<file path="config.mk">
export PLATFORM = asap7
export DESIGN_NAME = uart_rx_core
export DESIGN_NICKNAME = d
export VERILOG_FILES = /design/src/rtl/uart_rx_core.sv
export SDC_FILE = /design/constraint.sdc
export NUM_CORES = 1
export LEC_CHECK = 0
export ABC_CLOCK_PERIOD_IN_PS = 565
export BUFFER_PORTS_ARGS = -buffer_cell BUFx2_ASAP7_75t_R
export CAP_MARGIN = 20
export CORE_UTILIZATION = 50
export CORNER = BC
export CTS_CLUSTER_DIAMETER = 15
export DETAILED_ROUTE_END_ITERATION = 10
export PLACE_DENSITY = 0.7
export SLEW_MARGIN = 25
export SYNTH_ARGS = -nofsm -noshare
export SYNTH_HDL_FRONTEND = slang
export SYNTH_SLANG_ARGS = --single-unit
</file>
<file path="constraint.sdc">
# times in ps, capacitances in fF
create_clock -name clk -period 565 [get_ports clk]
set_input_delay 28.25 -clock clk [delete_from_list [all_inputs] [get_ports clk]]
set_output_delay 28.25 -clock clk [all_outputs]
set_load 5 [all_outputs]
</file>
<file path="src/rtl/uart_rx_core.sv">
// UART receiver core: 16x oversampled, start-bit midpoint qualification,
// LSB-first data capture and registered character/status outputs.
//
//   state | meaning
//   ------+-------------------------------------------------------------
//   IDLE  | line idle, waiting for rx_sync low on a baud tick
//   START | counting to the start-bit midpoint to reject glitches
//   DATA  | sampling DATA_BITS data bits, one per 16 ticks
//   STOP  | sampling the stop bit, then publishing the character
module uart_rx_core #(
  parameter int DATA_BITS   = 8,
  parameter int SYNC_STAGES = 2
) (
  input  logic                 clk,
  input  logic                 rst,
  input  logic                 baud_x16_en,
  input  logic                 rxd_i,
  output logic [DATA_BITS-1:0] rx_data,
  output logic                 rx_data_rdy,
  output logic                 frm_err
);

  typedef enum logic [1:0] {
    IDLE  = 2'd0,
    START = 2'd1,
    DATA  = 2'd2,
    STOP  = 2'd3
  } state_t;

  localparam logic [2:0] LAST_BIT = 3'(DATA_BITS - 1);

  logic [SYNC_STAGES-1:0] sync_q;
  logic                   rx_sync;

  state_t                 state_q, state_d;
  logic [3:0]             over_cnt_q, over_cnt_d;
  logic [2:0]             bit_cnt_q, bit_cnt_d;
  logic [DATA_BITS-1:0]   shift_q, shift_d;
  logic [DATA_BITS-1:0]   rx_data_q, rx_data_d;
  logic                   rdy_q, rdy_d;
  logic                   frm_err_q, frm_err_d;

  // Metastability chain on the asynchronous line; resets to idle (high).
  always_ff @(posedge clk or posedge rst) begin
    if (rst) begin
      sync_q <= '1;
    end else begin
      sync_q <= {sync_q[SYNC_STAGES-2:0], rxd_i};
    end
  end

  assign rx_sync = sync_q[SYNC_STAGES-1];

  // State, counters, shift register and output registers.
  always_ff @(posedge clk or posedge rst) begin
    if (rst) begin
      state_q    <= IDLE;
      over_cnt_q <= '0;
      bit_cnt_q  <= '0;
      shift_q    <= '0;
      rx_data_q  <= '0;
      rdy_q      <= 1'b0;
      frm_err_q  <= 1'b0;
    end else begin
      state_q    <= state_d;
      over_cnt_q <= over_cnt_d;
      bit_cnt_q  <= bit_cnt_d;
      shift_q    <= shift_d;
      rx_data_q  <= rx_data_d;
      rdy_q      <= rdy_d;
      frm_err_q  <= frm_err_d;
    end
  end

  // Next-state logic; everything except the ready pulse only moves on a baud tick.
  always_comb begin
    state_d    = state_q;
    over_cnt_d = over_cnt_q;
    bit_cnt_d  = bit_cnt_q;
    shift_d    = shift_q;
    rx_data_d  = rx_data_q;
    frm_err_d  = frm_err_q;
    rdy_d      = 1'b0;

    if (baud_x16_en) begin
      case (state_q)
        IDLE: begin
          if (!rx_sync) begin
            state_d    = START;
            over_cnt_d = '0;
          end
        end

        START: begin
          over_cnt_d = over_cnt_q + 4'd1;
          if (over_cnt_q == 4'd7) begin
            if (!rx_sync) begin
              state_d    = DATA;
              over_cnt_d = '0;
              bit_cnt_d  = '0;
            end else begin
              // Line went back high before the midpoint: treat as noise.
              state_d = IDLE;
            end
          end
        end

        DATA: begin
          over_cnt_d = over_cnt_q + 4'd1;
          if (over_cnt_q == 4'd15) begin
            shift_d   = {rx_sync, shift_q[DATA_BITS-1:1]};
            bit_cnt_d = bit_cnt_q + 3'd1;
            if (bit_cnt_q == LAST_BIT) begin
              state_d    = STOP;
              over_cnt_d = '0;
            end
          end
        end

        STOP: begin
          over_cnt_d = over_cnt_q + 4'd1;
          if (over_cnt_q == 4'd15) begin
            // A low stop bit still publishes the character; it is flagged, not dropped.
            rx_data_d = shift_q;
            frm_err_d = !rx_sync;
            rdy_d     = 1'b1;
            state_d   = IDLE;
          end
        end

        default: begin
          state_d = IDLE;
        end
      endcase
    end
  end

  assign rx_data     = rx_data_q;
  assign rx_data_rdy = rdy_q;
  assign frm_err     = frm_err_q;

endmodule

</file>
<file path="asap7_excerpts/config.mk">
# From asap7/config.mk (excerpt)
# The design's config.mk overrides what is set with ?=.
export DONT_USE_CELLS          = *x1p*_ASAP7* *xp*_ASAP7*
export DONT_USE_CELLS          += SDF* ICG*
export IO_PLACER_H             ?= M4
export IO_PLACER_V             ?= M5
export MIN_ROUTING_LAYER       ?= M2
export MIN_CLK_ROUTING_LAYER   ?= M4
export MAX_ROUTING_LAYER       ?= M7
</file>
<file path="asap7_excerpts/tech.lef">
# From asap7/lef/asap7_tech_1x_201209.lef (excerpt)
LAYER M2
  TYPE ROUTING ;
  DIRECTION HORIZONTAL ;
  WIDTH 0.018 ;
  PITCH 0.045 0.036 ;
END M2
LAYER M3
  TYPE ROUTING ;
  DIRECTION VERTICAL ;
  PITCH 0.036 ;
  WIDTH 0.018 ;
END M3
LAYER M4
  TYPE ROUTING ;
  DIRECTION HORIZONTAL ;
  PITCH 0.048 ;
  WIDTH 0.024 ;
END M4
LAYER M5
  TYPE ROUTING ;
  DIRECTION VERTICAL ;
  PITCH 0.048 ;
  WIDTH 0.024 ;
END M5
LAYER M6
  TYPE ROUTING ;
  DIRECTION HORIZONTAL ;
  PITCH 0.064 ;
  WIDTH 0.032 ;
END M6
LAYER M7
  TYPE ROUTING ;
  DIRECTION VERTICAL ;
  PITCH 0.064 ;
  WIDTH 0.032 ;
  TYPE ROUTING ;
  DIRECTION VERTICAL ;
END M7
# From asap7/lef/asap7sc7p5t_28_R_1x_220121a.lef (excerpt)
SITE asap7sc7p5t
  CLASS CORE ;
  SIZE 0.054 BY 0.270 ;
END asap7sc7p5t
</file>
<file path="asap7_excerpts/setRC.tcl">
# From asap7/setRC.tcl (excerpt)
# kohm/um and fF/um, for estimates until the routed wires are extracted.
set_layer_rc -layer M2 -resistance 4.62311E-02 -capacitance 1.84542E-01
set_layer_rc -layer M3 -resistance 3.63251E-02 -capacitance 1.53955E-01
set_layer_rc -layer M4 -resistance 2.03083E-02 -capacitance 1.89434E-01
set_layer_rc -layer M5 -resistance 1.93005E-02 -capacitance 1.71593E-01
set_layer_rc -layer M6 -resistance 1.18619E-02 -capacitance 1.76146E-01
set_layer_rc -layer M7 -resistance 1.25311E-02 -capacitance 1.47030E-01
set_wire_rc -signal -resistance 3.23151E-02 -capacitance 1.73323E-01
set_wire_rc -clock -resistance 5.13971E-02 -capacitance 1.44549E-01
</file>
<file path="asap7_excerpts/cells.lib">
/* An excerpt, not the whole library; the values are those that the flow read. Cells: for some kinds
   of gate, the type with the most total area after synthesis of run 1. Some cells of the worst
   setup path after layout of run 1 are included. Delay tables are given for some arcs of that path,
   cut to the rows and columns near its slews and loads. Of an arc's conditions, only those that set
   its delay on the path are kept. Further tables are examples, with their first few index points
   only. All files have the units and conditions of the first. Other cells, attributes and tables
   are omitted. */
/* asap7/lib/NLDM/asap7sc7p5t_INVBUF_RVT_FF_nldm_220122.lib.gz */
library (asap7sc7p5t_INVBUF_RVT_FF_nldm_211120) {
  delay_model : table_lookup;
  capacitive_load_unit (1,ff);
  leakage_power_unit : "1pW";
  time_unit : "1ps";
  voltage_unit : "1V";
  nom_temperature : 0;
  nom_voltage : 0.77;
  operating_conditions (PVT_0P77V_0C) {
    process : 1;
    temperature : 0;
    voltage : 0.77;
  }
  cell (BUFx6f_ASAP7_75t_R) {
    area : 0.1458;
    leakage_power () {
      value : 260.93;
    }
    pin (Y) {
      direction : output;
      function : "A";
    }
    pin (A) {
      direction : input;
      capacitance : 1.33316;
    }
  }
  cell (INVx1_ASAP7_75t_R) {
    area : 0.04374;
    leakage_power () {
      value : 32.6162;
    }
    pin (Y) {
      direction : output;
      function : "!A";
    }
    pin (A) {
      direction : input;
      capacitance : 0.683716;
    }
  }
}
/* asap7/lib/NLDM/asap7sc7p5t_OA_RVT_FF_nldm_211120.lib.gz */
library (asap7sc7p5t_OA_RVT_FF_nldm_211120) {
  lu_table_template (delay_template_7x7_x1) {
    variable_1 : input_net_transition;
    variable_2 : total_output_net_capacitance;
  }
  cell (OA21x2_ASAP7_75t_R) {
    area : 0.10206;
    leakage_power () {
      value : 118.393;
    }
    pin (Y) {
      direction : output;
      function : "(A1 * B) + (A2 * B)";
      timing () {
        related_pin : "B";
        timing_sense : positive_unate;
        timing_type : combinational;
        when : "(A1 * !A2)";
        cell_rise (delay_template_7x7_x1) {
          index_1 ("20, 40");
          index_2 ("1.44, 2.88");
          values ( \
            "18.9316, 21.4773", \
            "21.713, 24.3251" \
          );
        }
      }
    }
    pin (A1) {
      direction : input;
      capacitance : 0.618357;
    }
    pin (A2) {
      direction : input;
      capacitance : 0.64849;
    }
    pin (B) {
      direction : input;
      capacitance : 0.636321;
    }
  }
}
/* asap7/lib/NLDM/asap7sc7p5t_SIMPLE_RVT_FF_nldm_211120.lib.gz */
library (asap7sc7p5t_SIMPLE_RVT_FF_nldm_250407) {
  lu_table_template (delay_template_7x7) {
    variable_1 : input_net_transition;
    variable_2 : total_output_net_capacitance;
  }
  cell (NAND2x1_ASAP7_75t_R) {
    area : 0.08748;
    cell_leakage_power : 73.0228;
    leakage_power () {
      value : 73.0228;
    }
    pin (Y) {
      direction : output;
      function : "(!A) + (!B)";
      timing () {
        related_pin : "B";
        timing_sense : negative_unate;
        timing_type : combinational;
        cell_rise (delay_template_7x7) {
          index_1 ("80, 160, 320");
          index_2 ("0.72, 1.44, 2.88");
          values ( \
            "18.2496, 23.0692, 30.6842", \
            "25.8527, 32.0535, 42.1948", \
            "38.1517, 46.3585, 59.5284" \
          );
        }
      }
    }
    pin (A) {
      direction : input;
      capacitance : 1.07898;
    }
    pin (B) {
      direction : input;
      capacitance : 1.08055;
    }
  }
  cell (OR4x1_ASAP7_75t_R) {
    area : 0.10206;
    pin (Y) {
      direction : output;
      function : "(A) + (B) + (C) + (D)";
      timing () {
        related_pin : "D";
        timing_sense : positive_unate;
        timing_type : combinational;
        cell_fall (delay_template_7x7) {
          index_1 ("20, 40, 80");
          index_2 ("11.52, 23.04, 46.08");
          values ( \
            "57.4055, 84.3501, 137.654", \
            "59.9948, 86.9274, 140.229", \
            "63.9987, 91.0379, 144.367" \
          );
        }
      }
    }
    pin (A) {
      direction : input;
      capacitance : 0.65693;
    }
    pin (B) {
      direction : input;
      capacitance : 0.613645;
    }
    pin (C) {
      direction : input;
      capacitance : 0.612334;
    }
    pin (D) {
      direction : input;
      capacitance : 0.630443;
    }
  }
  cell (OR4x2_ASAP7_75t_R) {
    area : 0.11664;
    pin (Y) {
      direction : output;
      function : "(A) + (B) + (C) + (D)";
      timing () {
        related_pin : "B";
        timing_sense : positive_unate;
        timing_type : combinational;
        cell_fall (delay_template_7x7) {
          index_1 ("40, 80");
          index_2 ("5.76, 11.52");
          values ( \
            "45.8911, 54.5205", \
            "53.2879, 62.0729" \
          );
        }
      }
    }
    pin (A) {
      direction : input;
      capacitance : 0.656953;
    }
    pin (B) {
      direction : input;
      capacitance : 0.61397;
    }
    pin (C) {
      direction : input;
      capacitance : 0.611683;
    }
    pin (D) {
      direction : input;
      capacitance : 0.629715;
    }
  }
}
/* asap7/lib/NLDM/asap7sc7p5t_SEQ_RVT_FF_nldm_220123.lib */
library (asap7sc7p5t_SEQ_RVT_FF_nldm_220123) {
  lu_table_template (delay_template_7x7) {
    variable_1 : input_net_transition;
    variable_2 : total_output_net_capacitance;
  }
  power_lut_template (passive_power_template_7x1) {
    variable_1 : input_transition_time;
  }
  cell (DFFASRHQNx1_ASAP7_75t_R) {
    area : 0.37908;
    leakage_power () {
      value : 190.671;
    }
    pin (QN) {
      direction : output;
      function : "IQN";
      timing () {
        related_pin : "CLK";
        timing_sense : non_unate;
        timing_type : rising_edge;
        cell_fall (delay_template_7x7) {
          index_1 ("10, 20");
          index_2 ("5.76, 11.52");
          values ( \
            "57.9249, 73.4601", \
            "60.73, 76.2625" \
          );
        }
      }
    }
    pin (CLK) {
      direction : input;
      capacitance : 0.503152;
      internal_power () {
        when : "(!D * !RESETN * !SETN * !QN)";
        rise_power (passive_power_template_7x1) {
          index_1 ("5, 10");
          values ( \
            "0.3345, 0.32966" \
          );
        }
      }
    }
    pin (D) {
      direction : input;
      capacitance : 0.623429;
    }
    pin (RESETN) {
      direction : input;
      capacitance : 0.802909;
    }
    pin (SETN) {
      direction : input;
      capacitance : 1.16446;
    }
    ff (IQN,IQNN) {
      clear : "!SETN";
      clocked_on : "CLK";
      next_state : "!D";
      preset : "!RESETN";
    }
  }
}
</file>
# ---- Use of the excerpt's cells after synthesis of run 1
# lib_cell count area_um2
set synth_cell_usage {}
lappend synth_cell_usage {DFFASRHQNx1 29 10.993}
lappend synth_cell_usage {OA21x2 19 1.939}
lappend synth_cell_usage {NAND2x1 18 1.575}
lappend synth_cell_usage {INVx1 31 1.356}
lappend synth_cell_usage {BUFx6f 4 0.583}
lappend synth_cell_usage {OR4x2 2 0.233}
lappend synth_cell_usage {OR4x1 2 0.204}
lappend synth_cell_usage {{types not in the excerpt (23)} 45 4.986}
lappend synth_cell_usage {total 150 21.870}

# ---- Slew, load and delay along the final worst setup path of run 1
# Extracted parasitics: loads include the wires, and delays are computed at the effective capacitance, not at the whole load.
dict set report layout_path_start {
  path_kind {reg2reg}
  launch_clk_at_ps 35.9
}
# lib_cell pins edge_in_out wire_delay_in_ps in_slew_ps load_fF cell_delay_ps t_out_ps
set layout_path_arcs {}
lappend layout_path_arcs {DFFASRHQNx1 CLK->QN rise->fall 0.0 19.9 7.19 64.2 100.0}
lappend layout_path_arcs {OR4x2 B->Y fall->fall 0.8 49.4 6.36 48.0 148.9}
lappend layout_path_arcs {OR4x1 D->Y fall->fall 0.8 26.6 17.30 68.4 218.1}
lappend layout_path_arcs {NAND2x1 B->Y fall->rise 6.6 100.2 0.75 20.4 245.0}
lappend layout_path_arcs {OA21x2 B->Y rise->rise 0.1 22.2 0.80 18.1 263.2}
dict set report layout_capture {
  arrival_ps 263.2
  required_time_ps 588.5
  slack_ps 325.3
}

==> Implementation_results.wiki, run 1 <==
{| class="wikitable"
! Metric !! Value
|-
| Detail Placement HPWL || 233 µm
|-
| DRC violation total after the first TritonRoute iteration || between 40 and 50
|-
| Number of nets still failing antenna checks after routing || 0
|-
| Worst Setup Start Kind || register
|-
| Drt first pass iters || 3
|-
| Highest ir drop seen on vdd || 2.22 mV
|-
| Fin Clk Skew || 2.59 ps
|-
| Top post-synthesis cells by area || DFFASRHQNx1, OA21x2, NAND2x1
|-
| Core Region || 42.3 µm²
|-
| Summed instance area of the synthesized netlist || 21.9 µm²
|-
| Cts hold-fix bufs || 2
|-
| Primary flip-flop cell chosen by synthesis mapping || DFFASRHQNx1
|-
| Top achievable clock speed || 4170 MHz
|-
| Number of global-route vias before repair || 1,329
|-
| Comb pwr share || 42.9%
|-
| Count of max-cap constraint violations || 0
|-
| Unrepaired setup endpoints after global routing || false
|-
| Count of buffers from port buffering || 13
|-
| Die area || 74.2 µm²
|-
| Worst setup path class || reg2reg
|-
| Routability congestion estimate from global placement || 0.492
|-
| Fraction of the mapped netlist area in simple logic gates || 19.1%
|-
| Area share of the leading cell type in the synthesized netlist || just over 50%
|-
| Maximum fanout along the worst path || 18
|-
| Worst reg2reg setup slack || 325 ps
|-
| Dpl cell area || 24.4 µm²
|-
| WHS || 11.7 ps
|-
| R2r worst-path depth || 4
|-
| Site row count || 24
|-
| Hold Path Depth || 3
|-
| Number of vias per cell || 5.71
|-
| Worst-margin pin slew || ~180 ps
|-
| Sequential-to-total area share from yosys stat || 50.3%
|-
| Post-cts repair resize count || 0
|-
| Final worst-path cycle share || a little over two fifths
|-
| Mean routed wirelength per cell || 1.38 µm
|-
| Number of cells produced by synthesis || 150
|-
| Setup slack at placement || 330 ps
|-
| Number of storage elements in the synthesis netlist || 29
|-
| Final setup slack of the worst path || 325 ps
|-
| Io pins || 14
|-
| Average cell area after synthesis || 0.146 µm²
|-
| Count of inserted antenna diode cells || 0
|-
| Root buffer cell || BUFx2
|-
| Max transition margin || 43.6%
|-
| Final period demand of the worst path || 240 ps
|-
| Leak pwr || 11.0 nW
|-
| Arrival time of data at the critical path endpoint || 263 ps
|-
| Synthesized-area fraction occupied by ao, oa, aoi and oai cells || about a fifth
|-
| CTS tree || built
|-
| Die Height || 8.61 µm
|-
| Total congestion overflow || 0
|-
| Hold_sp || rxd_i
|-
| Hold Vio Cnt, Final || 0
|-
| Largest net degree at the start of global routing || 30
|-
| Post-layout utilization of the core || roughly three fifths
|-
| Async set-reset flop share out of synthesis || between 90% and 100%
|-
| Top cell type by total area after synthesis || DFFASRHQNx1
|-
| Drt total wl || 333 µm
|-
| Total number of yosys warnings || 1
|-
| Switching part of the total power || between 40% and 50%
|-
| Outcome || finished clean
|-
| Number of levels the H-tree was split into || 2
|-
| Reg2Reg Launch Point || over_cnt_q[0]$_DFFE_PP0P_
|-
| Final total negative setup slack || 0 ps
|-
| Die Width || 8.61 µm
|-
| Buffers from clock root to sink, at most || 2
|-
| Fin nets || 196
|-
| Endpoint, Worst Hold || sync_q[0]$_DFF_PP1_
|-
| Sinks on the clock net || 29
|-
| Buffer count from post-CTS setup fixing || 0
|-
| Worst path required time || about 590 ps
|-
| Total power density per cell area || 15,200 mW/mm²
|-
| Final cell area excluding filler cells || 25.2 µm²
|-
| Fraction of final layout cells sized beyond drive strength 1 || a little over a quarter
|-
| Worst setup path startpoint || over_cnt_q[0]$_DFFE_PP0P_
|-
| First-pass GRT wire length || 568 µm
|-
| Reg-to-reg critical path endpoint || rx_data[4]$_DFFE_PP0P_
|-
| Initial standard-cell utilization of the core || 51.7%
|-
| Number of buffers created by CTS || 5
|-
| Min-delay worst type || in2reg
|-
| Post-detailed-route DRC marker count || 0
|-
| Crit path capture type || register
|-
| Fraction of synthesized cell area in xor and xnor cells || 0%
|-
| Combinational family with the most area after synthesis || compound AO/OA/AOI/OAI gates
|-
| Portion of total power attributed to the clock network || 13.0%
|-
| Tot GR Track Use || about 5.9%
|-
| Clock latency on the worst-skew pair || 36 ps
|-
| Setup-violating endpoint count in the final report || 0
|-
| Switching power total || 0.000154 W
|-
| Adder and majority cell fraction of the synthesized area || 0%
|-
| Area overhead of the layout relative to synthesis || 15.3%
|-
| Internal power of the cells || ~0.00023 W
|-
| Unique cell type count in the Yosys netlist || 30
|-
| Via count || 1,377
|-
| Clock transition at the registers of the reported paths || 21 ps
|-
| Fraction of power consumed by sequential logic || between 40 and 50%
|-
| Slew Viols, Final || 0
|}
[routing by layer]
layer	vias up	routed length (µm)	GRT usage [%]
M1	541	-	-
M2	774	128	12.9
M3	51	168	11.2
M4	11	27	2.74
M5	0	9	2.41
M6	0	0	0
M7	-	0	0
[registers in the layout, summed over array words and instances (netlist names)]
signal	count
over_cnt_q	4
state_q	2
rx_data_rdy	1
sync_q	2
shift_q	8
bit_cnt_q	3
rx_data	8
frm_err	1
[synth_stat cells, types with 3 or more instances]
cell         count
AND3x1           3
OA21x2          19
AO21x1           5
DFFASRHQNx1     29
BUFx2            3
NOR2x1           3
NAND2x1         18
OAI21x1          5
AND2x2           3
BUFx6f           4
INVx1           31
[through the flow]
step	power (W)	cells
final	0.000384	241
after global routing	0.000398	241
after CTS	0.000385	241
after detailed placement	0.000335	231
after global placement	0.000332	231
after floorplan	0.000320	178
[layout make-up]
cell class | instances | area (µm²)
timing repair buffer | 15 | 1.09
multi-input combinational | 81 | 8.41
clock buffer | 7 | 0.612
inverter | 31 | 1.36
clock inverter | 1 | 0.0729
tie | 29 | 1.27
sequential | 29 | 11.0
tap | 48 | 1.40
fill | 226 | 17.1
[placed cells by master, fill, tap and decap left out, drive strengths merged]
| cell | n |
|---|---|
| INV | 32 |
| DFFASRHQN | 29 |
| TIEHI | 29 |
| BUF | 22 |
| OA21 | 19 |
| NAND2 | 18 |
| OAI21 | 5 |
| AO21 | 5 |
| OR4 | 4 |
| NOR2 | 3 |
| AND2 | 3 |
| AND3 | 3 |
| AND4 | 3 |
| OR3 | 3 |
| NOR3 | 2 |
| OA211 | 2 |
| OR5 | 2 |
| AOI21 | 2 |
| AND5 | 1 |
| AO211 | 1 |
| OAI22 | 1 |
| AOI211 | 1 |
| OR2 | 1 |
| AO32 | 1 |
| AO22 | 1 |
[power by group through the flow]
stage | combinational [W] | clock (W) | sequential (W)
floorplan | 0.000165 | 0 | 0.000154
global placement | 0.000162 | 0 | 0.000170
detailed placement | 0.000164 | 0 | 0.000171
CTS | 0.000165 | 0.0000505 | 0.000169
global route | 0.000172 | 0.0000537 | 0.000172
finish | 0.000165 | 0.0000500 | 0.000169
[cell families after synthesis]
group           count (synthesis)
buf+inv                        39
other cells                     1
simple gates                   43
compound gates                 38
flops                          29
[worst max path at each step]
stage	to	slack (ps)	cells past startpoint
3_3_place_gp	rx_data[7]$_DFFE_PP0P_	334	4
5_1_grt	rx_data[3]$_DFFE_PP0P_	318	4
3_5_place_dp	rx_data[7]$_DFFE_PP0P_	330	4
4_1_cts	rx_data[7]$_DFFE_PP0P_	328	4
2_1_floorplan	rx_data[1]$_DFFE_PP0P_	368	7
6_report	rx_data[4]$_DFFE_PP0P_	325	4
[critical path, stage by stage (launching register included)]
cell,delay [ps]
DFFASRHQNx1,64
OR4x2,48
OR4x1,68
NAND2x1,20
OA21x2,18
No activity file was read; power rests on OpenSTA's default activity.
==> run 2, diff against run 1 <==
ABC_AREA = 1   (was default)
ABC_CLOCK_PERIOD_IN_PS = 225   (was 565)
clock period = 225 ps   (was 565 ps; I/O delays follow)
==> run 2 against run 1 <==
Power rose by 56%. Non-clock buffer count increased by 5. Critical path depth is 2 higher. Count of clock-buffer cells in the layout down 1. Clock power is 140% higher. Clock skew about the same. Via count increased by 2.8%. First-iteration DRC count shrank 20%. Global-route usage rose by 0.19 points. Synthesized cell count grew 11%. Highest routed layer unchanged.
==> Implementation_results.wiki, run 2 <==
{| class="wikitable"
! Metric !! Value
|-
| Outcome || finished clean (unchanged)
|-
| Via count || 1,415 (was 1,377)
|-
| Fraction of power consumed by sequential logic || 40.5% (was 44.1%)
|-
| Hold_sp || baud_x16_en (was rxd_i)
|-
| DRC violation total after the first TritonRoute iteration || 39 (was 49)
|-
| Clock transition at the registers of the reported paths || 19 ps (was 21 ps)
|-
| Post-cts repair resize count || 0 (unchanged)
|-
| Highest ir drop seen on vdd || 4.94 mV (was 2.22 mV)
|-
| Top cell type by total area after synthesis || DFFASRHQNx1 (unchanged)
|-
| Slew Viols, Final || 0 (unchanged)
|-
| Sequence of cells on the critical path || NOR2x2 > AND2x4 > AND3x1 > BUFx6f > NAND2x1 > OAI21x1 (was OR4x2 > OR4x1 > NAND2x1 > OA21x2)
|-
| Drt first pass iters || 5 (was 3)
|-
| Count of buffers from port buffering || 13 (unchanged)
|-
| Reg2Reg Launch Point || over_cnt_q[0]$_DFFE_PP0P_ (unchanged)
|-
| Primary flip-flop cell chosen by synthesis mapping || DFFASRHQNx1 (unchanged)
|-
| Final total negative setup slack || 0 ps (unchanged)
|-
| Arrival time of data at the critical path endpoint || 210 ps (was 263 ps)
|-
| Fraction of the mapped netlist area in simple logic gates || 25.2% (was 19.1%)
|-
| CTS tree || built (unchanged)
|-
| First-pass GRT wire length || 611 µm (was 568 µm)
|-
| Comb pwr share || 39.5% (was 42.9%)
|-
| Adder and majority cell fraction of the synthesized area || 0% (unchanged)
|-
| Combinational family with the most area after synthesis || simple AND/OR/NAND/NOR gates (was compound AO/OA/AOI/OAI gates)
|-
| Post-detailed-route DRC marker count || 0 (unchanged)
|-
| Worst path required time || 247 ps (was 588 ps)
|-
| Routability congestion estimate from global placement || 0.503 (was 0.492)
|-
| Min-delay worst type || in2reg (unchanged)
|-
| Die Width || 8.86 µm (was 8.61 µm)
|-
| Worst Setup Start Kind || register (unchanged)
|-
| Worst-margin pin slew || 71.6 ps (was 180 ps)
|-
| Unrepaired setup endpoints after global routing || false (unchanged)
|-
| Total congestion overflow || 0 (unchanged)
|-
| Hold Path Depth || 4 (was 3)
|-
| Die area || 78.5 µm² (was 74.2 µm²)
|-
| Fin nets || 221 (was 196)
|-
| Sequential-to-total area share from yosys stat || 46.7% (was 50.3%)
|-
| Highest-delay cell along the critical path || DFFASRHQNx1 (was OR4x1)
|-
| Most instantiated cells after synthesis || INVx1, DFFASRHQNx1, NAND2x1 (was INVx1, DFFASRHQNx1, OA21x2)
|-
| Drt total wl || 336 µm (was 333 µm)
|-
| Detail Placement HPWL || 264 µm (was 233 µm)
|-
| Sinks on the clock net || 29 (unchanged)
|-
| Async set-reset flop share out of synthesis || 100% (unchanged)
|-
| Number of cells produced by synthesis || 167 (was 150)
|-
| Die Height || 8.86 µm (was 8.61 µm)
|-
| Largest net degree at the start of global routing || 21 (was 30)
|-
| Most numerous cell in the Yosys netlist || INVx1 (unchanged)
|-
| Crit path capture type || register (unchanged)
|-
| Number of vias per cell || 5.32 (was 5.71)
|-
| Summed instance area of the synthesized netlist || 23.5 µm² (was 21.9 µm²)
|-
| R2r worst-path depth || 6 (was 4)
|-
| Average cell area after synthesis || 0.141 µm² (was 0.146 µm²)
|-
| Number of nets still failing antenna checks after routing || 0 (unchanged)
|-
| Unique cell type count in the Yosys netlist || 25 (was 30)
|-
| Count of max-cap constraint violations || 0 (unchanged)
|-
| Hold Vio Cnt, Final || 0 (unchanged)
|-
| Worst setup path class || reg2reg (unchanged)
|-
| Final setup slack of the worst path || 36.9 ps (was 325 ps)
|-
| Final period demand of the worst path || 188 ps (was 240 ps)
|-
| Portion of total power attributed to the clock network || 20.1% (was 13.0%)
|-
| Tot GR Track Use || 6.14% (was 5.94%)
|-
| Top post-synthesis cells by area || DFFASRHQNx1, NAND2x1, OAI21x1 (was DFFASRHQNx1, OA21x2, NAND2x1)
|-
| Initial standard-cell utilization of the core || 51.2% (was 51.7%)
|-
| Internal power of the cells || 0.000335 W (was 0.000230 W)
|-
| Top achievable clock speed || 5320 MHz (was 4170 MHz)
|-
| Area share of the leading cell type in the synthesized netlist || 46.7% (was 50.3%)
|-
| Maximum fanout along the worst path || 15 (was 18)
|-
| Most frequent cells in the layout || INVx1, DFFASRHQNx1, TIEHIx1 (unchanged)
|-
| Buffer count from post-CTS setup fixing || 0 (unchanged)
|-
| Switching part of the total power || 44.3% (was 40.1%)
|-
| Fraction of synthesized cell area in xor and xnor cells || 0% (unchanged)
|-
| Number of global-route vias before repair || 1,409 (was 1,329)
|-
| Count of inserted antenna diode cells || 0 (unchanged)
|-
| Area overhead of the layout relative to synthesis || 16.4% (was 15.3%)
|-
| Setup slack at placement || 42.4 ps (was 330 ps)
|-
| Fraction of final layout cells sized beyond drive strength 1 || 19.4% (was 27.5%)
|-
| Seq. cell area || 11.0 µm² (unchanged)
|-
| Number of buffers created by CTS || 5 (unchanged)
|-
| Crit path largest cell delay || 54 ps (was 68 ps)
|-
| Total number of yosys warnings || 1 (unchanged)
|-
| Layout filler cell count || 266 (was 226)
|-
| Area of the multi-input gates || 9.83 µm² (was 8.41 µm²)
|-
| Reg-to-reg critical path endpoint || rx_data[6]$_DFFE_PP0P_ (was rx_data[4]$_DFFE_PP0P_)
|-
| Fin Clk Skew || 2.58 ps (was 2.59 ps)
|-
| Core Region || 45.9 µm² (was 42.3 µm²)
|-
| Number of storage elements in the synthesis netlist || 29 (unchanged)
|-
| Switching power total || 0.000266 W (was 0.000154 W)
|-
| Site row count || 25 (was 24)
|-
| Root buffer cell || BUFx2 (unchanged)
|-
| Number of levels the H-tree was split into || 2 (unchanged)
|-
| Setup-violating endpoint count in the final report || 0 (unchanged)
|-
| Buffers from clock root to sink, at most || 2 (unchanged)
|-
| Leak pwr || 13.4 nW (was 11.0 nW)
|-
| Max transition margin || 77.6% (was 43.6%)
|-
| Endpoint, Worst Hold || over_cnt_q[3]$_DFFE_PP0P_ (was sync_q[0]$_DFF_PP1_)
|-
| Synthesized-area fraction occupied by ao, oa, aoi and oai cells || 16.6% (was 19.3%)
|-
| Total power density per cell area || 21,900 mW/mm² (was 15,200 mW/mm²)
|-
| Mean routed wirelength per cell || 1.26 µm (was 1.38 µm)
|-
| Final worst-path cycle share || 83.6% (was 42.4%)
|-
| Worst reg2reg setup slack || 37 ps (was 325 ps)
|-
| Most common library cell in the layout ignoring fill and taps || INVx1 (unchanged)
|-
| Io pins || 14 (unchanged)
|-
| Clock latency on the worst-skew pair || 35 ps (was 36 ps)
|}
==> run 2: cell families (layout without fill, tap and decap cells) <==
group / Yosys count / after routing
and+or+nand+nor: 59 / 59
DFF: 29 / 29
other: 1 / 29
buffers and inverters: 42 / 63
AOI/OAI and AO/OA: 36 / 36
==> run 2: worst max-delay path, delay by kind of cell, from the launching register on <==
family          cells  cell delay [ps]
simple gates        4               82
flops               1               54
compound gates      1                7
buf+inv             1               26
==> run 2: area by class of cell <==
class | count | share of cell area [%]
multi-input combinational | 95 | 35.9
tie | 29 | 4.63
timing repair buffer | 20 | 5.64
clock buffer | 6 | 2.18
inverter | 37 | 6.23
tap | 50 | 5.32
sequential | 29 | 40.1
==> run 2: worst max-delay path by stage <==
stage	from	to	slack (ps)
6_report	over_cnt_q[0]$_DFFE_PP0P_	rx_data[6]$_DFFE_PP0P_	37
5_1_grt	over_cnt_q[0]$_DFFE_PP0P_	rx_data[6]$_DFFE_PP0P_	32
4_1_cts	over_cnt_q[0]$_DFFE_PP0P_	rx_data[6]$_DFFE_PP0P_	39
3_5_place_dp	over_cnt_q[0]$_DFFE_PP0P_	rx_data[6]$_DFFE_PP0P_	42
3_3_place_gp	over_cnt_q[0]$_DFFE_PP0P_	rx_data[6]$_DFFE_PP0P_	44
2_1_floorplan	over_cnt_q[0]$_DFFE_PP0P_	shift_q[7]$_DFFE_PP0P_	59
==> run 2: power groups by stage <==
| stage | clock network (W) | logic, W | registers (W) |
|---|---|---|---|
| finish | 0.000121 | 0.000237 | 0.000243 |
| global route | 0.000128 | 0.000249 | 0.000245 |
| CTS | 0.000123 | 0.000238 | 0.000243 |
| detailed placement | 0 | 0.000236 | 0.000248 |
| global placement | 0 | 0.000232 | 0.000246 |
| floorplan | 0 | 0.000242 | 0.000226 |
==> run 2: stage by stage <==
| stage | instance area, µm² | hold slack, ps | utilization [%] | std cells | total power (W) |
|---|---|---|---|---|---|
| after detailed placement | 26.4 | 12.4 | 57.6 | 255 | 0.000484 |
| after global routing | 27.4 | 6.40 | 59.7 | 266 | 0.000623 |
| final | 27.4 | 8.53 | 59.7 | 266 | 0.000601 |
| after CTS | 27.4 | 7.76 | 59.7 | 266 | 0.000604 |
| after global placement | 26.4 | 12.5 | 57.6 | 255 | 0.000478 |
| after floorplan | 24.8 | 1.28 | - | 195 | 0.000468 |
==> run 2: timing repair <==
| action | CTS | global route |
|---|---|---|
| endpoints found under the setup margin | 0 | 0 |
| endpoints found under the hold margin | 10 | 0 |
| hold buffers | 5 | 0 |
==> run 2: per-layer routing <==
layer	vias to the layer above	GRT usage [%]	wire length, µm
M1	574	-	-
M2	773	13.0	131
M3	56	12.0	166
M4	12	2.59	28
M5	0	2.33	8
M6	0	0	0
M7	-	0	0
==> run 3, diff against run 2 <==
ABC_CLOCK_PERIOD_IN_PS = 185   (was 225)
clock period = 185 ps   (was 225 ps; I/O delays follow)
==> run 3 against run 2 <==
Clock skew is 0.18 ps higher. Clock power increased by 37%. Final cell count increased by 2.6%. Via count hardly changed. Register-to-register slack lost 27 ps. Power increased by 27%. Combinational power up 39%.
==> Implementation_results.wiki, run 3 (synthesized netlist as in run 2, its figures left out) <==
{| class="wikitable"
! Metric !! Value
|-
| Outcome || finished clean (unchanged)
|-
| Final total negative setup slack || 0 ps (unchanged)
|-
| Site row count || 25 (unchanged)
|-
| Fin nets || 226 (was 221)
|-
| Hold Vio Cnt, Final || 0 (unchanged)
|-
| Buffer count from post-CTS setup fixing || 0 (unchanged)
|-
| Clock transition at the registers of the reported paths || 21 ps (was 19 ps)
|-
| Slew Viols, Final || 0 (unchanged)
|-
| Max transition margin || 79.2% (was 77.6%)
|-
| Unrepaired setup endpoints after global routing || false (unchanged)
|-
| Fraction of final layout cells sized beyond drive strength 1 || 22.0% (was 19.4%)
|-
| Mean routed wirelength per cell || 1.20 µm (was 1.26 µm)
|-
| Leak pwr || 13.9 nW (was 13.4 nW)
|-
| Via count || 1,414 (was 1,415)
|-
| Number of buffers created by CTS || 5 (unchanged)
|-
| Routability congestion estimate from global placement || 0.498 (was 0.503)
|-
| Drt total wl || 328 µm (was 336 µm)
|-
| Worst reg2reg setup slack || 10 ps (was 37 ps)
|-
| Largest net degree at the start of global routing || 21 (unchanged)
|-
| Min-delay worst type || in2reg (unchanged)
|-
| Io pins || 14 (unchanged)
|-
| WHS || 3.80 ps (was 8.53 ps)
|-
| DRC violation total after the first TritonRoute iteration || 26 (was 39)
|-
| Sinks on the clock net || 29 (unchanged)
|-
| Number of global-route vias before repair || 1,314 (was 1,409)
|-
| Post-cts repair resize count || 0 (unchanged)
|-
| Fin Clk Skew || 2.77 ps (was 2.58 ps)
|-
| Initial standard-cell utilization of the core || 51.2% (unchanged)
|-
| Tot GR Track Use || 5.92% (was 6.14%)
|-
| Die Width || 8.86 µm (unchanged)
|-
| Cts hold-fix bufs || 5 (unchanged)
|-
| Worst Setup Start Kind || register (unchanged)
|-
| Maximum fanout along the worst path || 5 (was 15)
|-
| Root buffer cell || BUFx2 (unchanged)
|-
| Most frequent cells in the layout || INVx1, DFFASRHQNx1, TIEHIx1 (unchanged)
|-
| Total congestion overflow || 0 (unchanged)
|-
| Buffers from clock root to sink, at most || 2 (unchanged)
|-
| Final period demand of the worst path || 175 ps (was 188 ps)
|-
| Most common library cell in the layout ignoring fill and taps || INVx1 (unchanged)
|-
| Setup-violating endpoint count in the final report || 0 (unchanged)
|-
| Setup slack at placement || 14.1 ps (was 42.4 ps)
|-
| Final setup slack of the worst path || 9.90 ps (was 36.9 ps)
|-
| Highest ir drop seen on vdd || 4.89 mV (was 4.94 mV)
|-
| Number of nets still failing antenna checks after routing || 0 (unchanged)
|-
| Worst setup path class || reg2reg (unchanged)
|-
| Clock latency on the worst-skew pair || 37 ps (was 35 ps)
|-
| Hold Path Depth || 4 (unchanged)
|-
| Die area || 78.5 µm² (unchanged)
|-
| Core Region || 45.9 µm² (unchanged)
|-
| Count of buffers from port buffering || 13 (unchanged)
|-
| Die Height || 8.86 µm (unchanged)
|-
| Crit path capture type || register (unchanged)
|-
| CTS tree || built (unchanged)
|-
| R2r worst-path depth || 7 (was 6)
|-
| Worst-margin pin slew || 66.6 ps (was 71.6 ps)
|-
| Post-detailed-route DRC marker count || 0 (unchanged)
|-
| Final worst-path cycle share || 94.6% (was 83.6%)
|-
| Detail Placement HPWL || 262 µm (was 264 µm)
|-
| Count of max-cap constraint violations || 0 (unchanged)
|-
| Number of levels the H-tree was split into || 2 (unchanged)
|-
| Area overhead of the layout relative to synthesis || 18.9% (was 16.4%)
|-
| Top achievable clock speed || 5710 MHz (was 5320 MHz)
|-
| First-pass GRT wire length || 576 µm (was 611 µm)
|-
| Worst path required time || 210 ps (was 247 ps)
|-
| Total power density per cell area || 27,300 mW/mm² (was 21,900 mW/mm²)
|-
| Arrival time of data at the critical path endpoint || 200 ps (was 210 ps)
|-
| Drt first pass iters || 2 (was 5)
|-
| Number of vias per cell || 5.18 (was 5.32)
|-
| Count of inserted antenna diode cells || 0 (unchanged)
|}
run 3: cell types whose count changed in the layout (fill, tap and decap cells not counted), sizes merged:
cell	change
BUF	+5
INV	+2
run 3: where the power goes:
part	switching (W)	leakage (nW)	internal [W]	total (W)
combinational	0.000216	10.1	0.000113	0.000329
clock	0.0000881	0.544	0.0000783	0.000166
sequential	0.0000359	3.28	0.000233	0.000269
total	0.000340	13.9	0.000425	0.000765
run 3: final timing paths:
path | start | endpoint
min in group asynchronous | rst | over_cnt_q[0]$_DFFE_PP0P_
max reg2reg | over_cnt_q[0]$_DFFE_PP0P_ | state_q[1]$_DFFE_PP0P_
min | rxd_i | sync_q[0]$_DFF_PP1_
max in group asynchronous | rst | shift_q[2]$_DFFE_PP0P_
min reg2reg | sync_q[0]$_DFF_PP1_ | sync_q[1]$_DFF_PP1_
max | over_cnt_q[0]$_DFFE_PP0P_ | state_q[1]$_DFFE_PP0P_
run 3: layout make-up:
cell class,instances,area (µm²)
repair buffers,25,1.98
well taps,50,1.46
inverters,37,1.71
fillers,252,17.9
tie cells,29,1.27
flip-flops and latches,29,11.0
clock buffers,6,0.598
multi-input cells,95,9.83
clock inverters,2,0.146
run 3: metal layers:
metal / vias up / GRT usage, % / wire length, µm
M1: 586 / - / -
M2: 764 / 13.0 / 135
M3: 52 / 11.1 / 161
M4: 12 / 2.70 / 23
M5: 0 / 2.27 / 7
M6: 0 / 0 / 0
M7: - / 0 / 0
run 3: through the flow:
step                      power [W]  util (%)  instance area (µm²)  std cells
after floorplan            0.000570         -                 24.8        195
after global placement     0.000597      58.5                 26.9        260
after detailed placement   0.000602      58.5                 26.9        260
after CTS                  0.000769      60.9                 28.0        273
after global routing       0.000795      60.9                 28.0        273
final                      0.000765      60.9                 28.0        273
run 3: critical path, stage by stage (launching register included):
cell and delay, ps:
DFFASRHQNx1 54, NOR2x2 15, BUFx3 19, NAND2x1 9
OAI21x1 21, INVx2 22, OAI21x1 9, NAND2x1 10
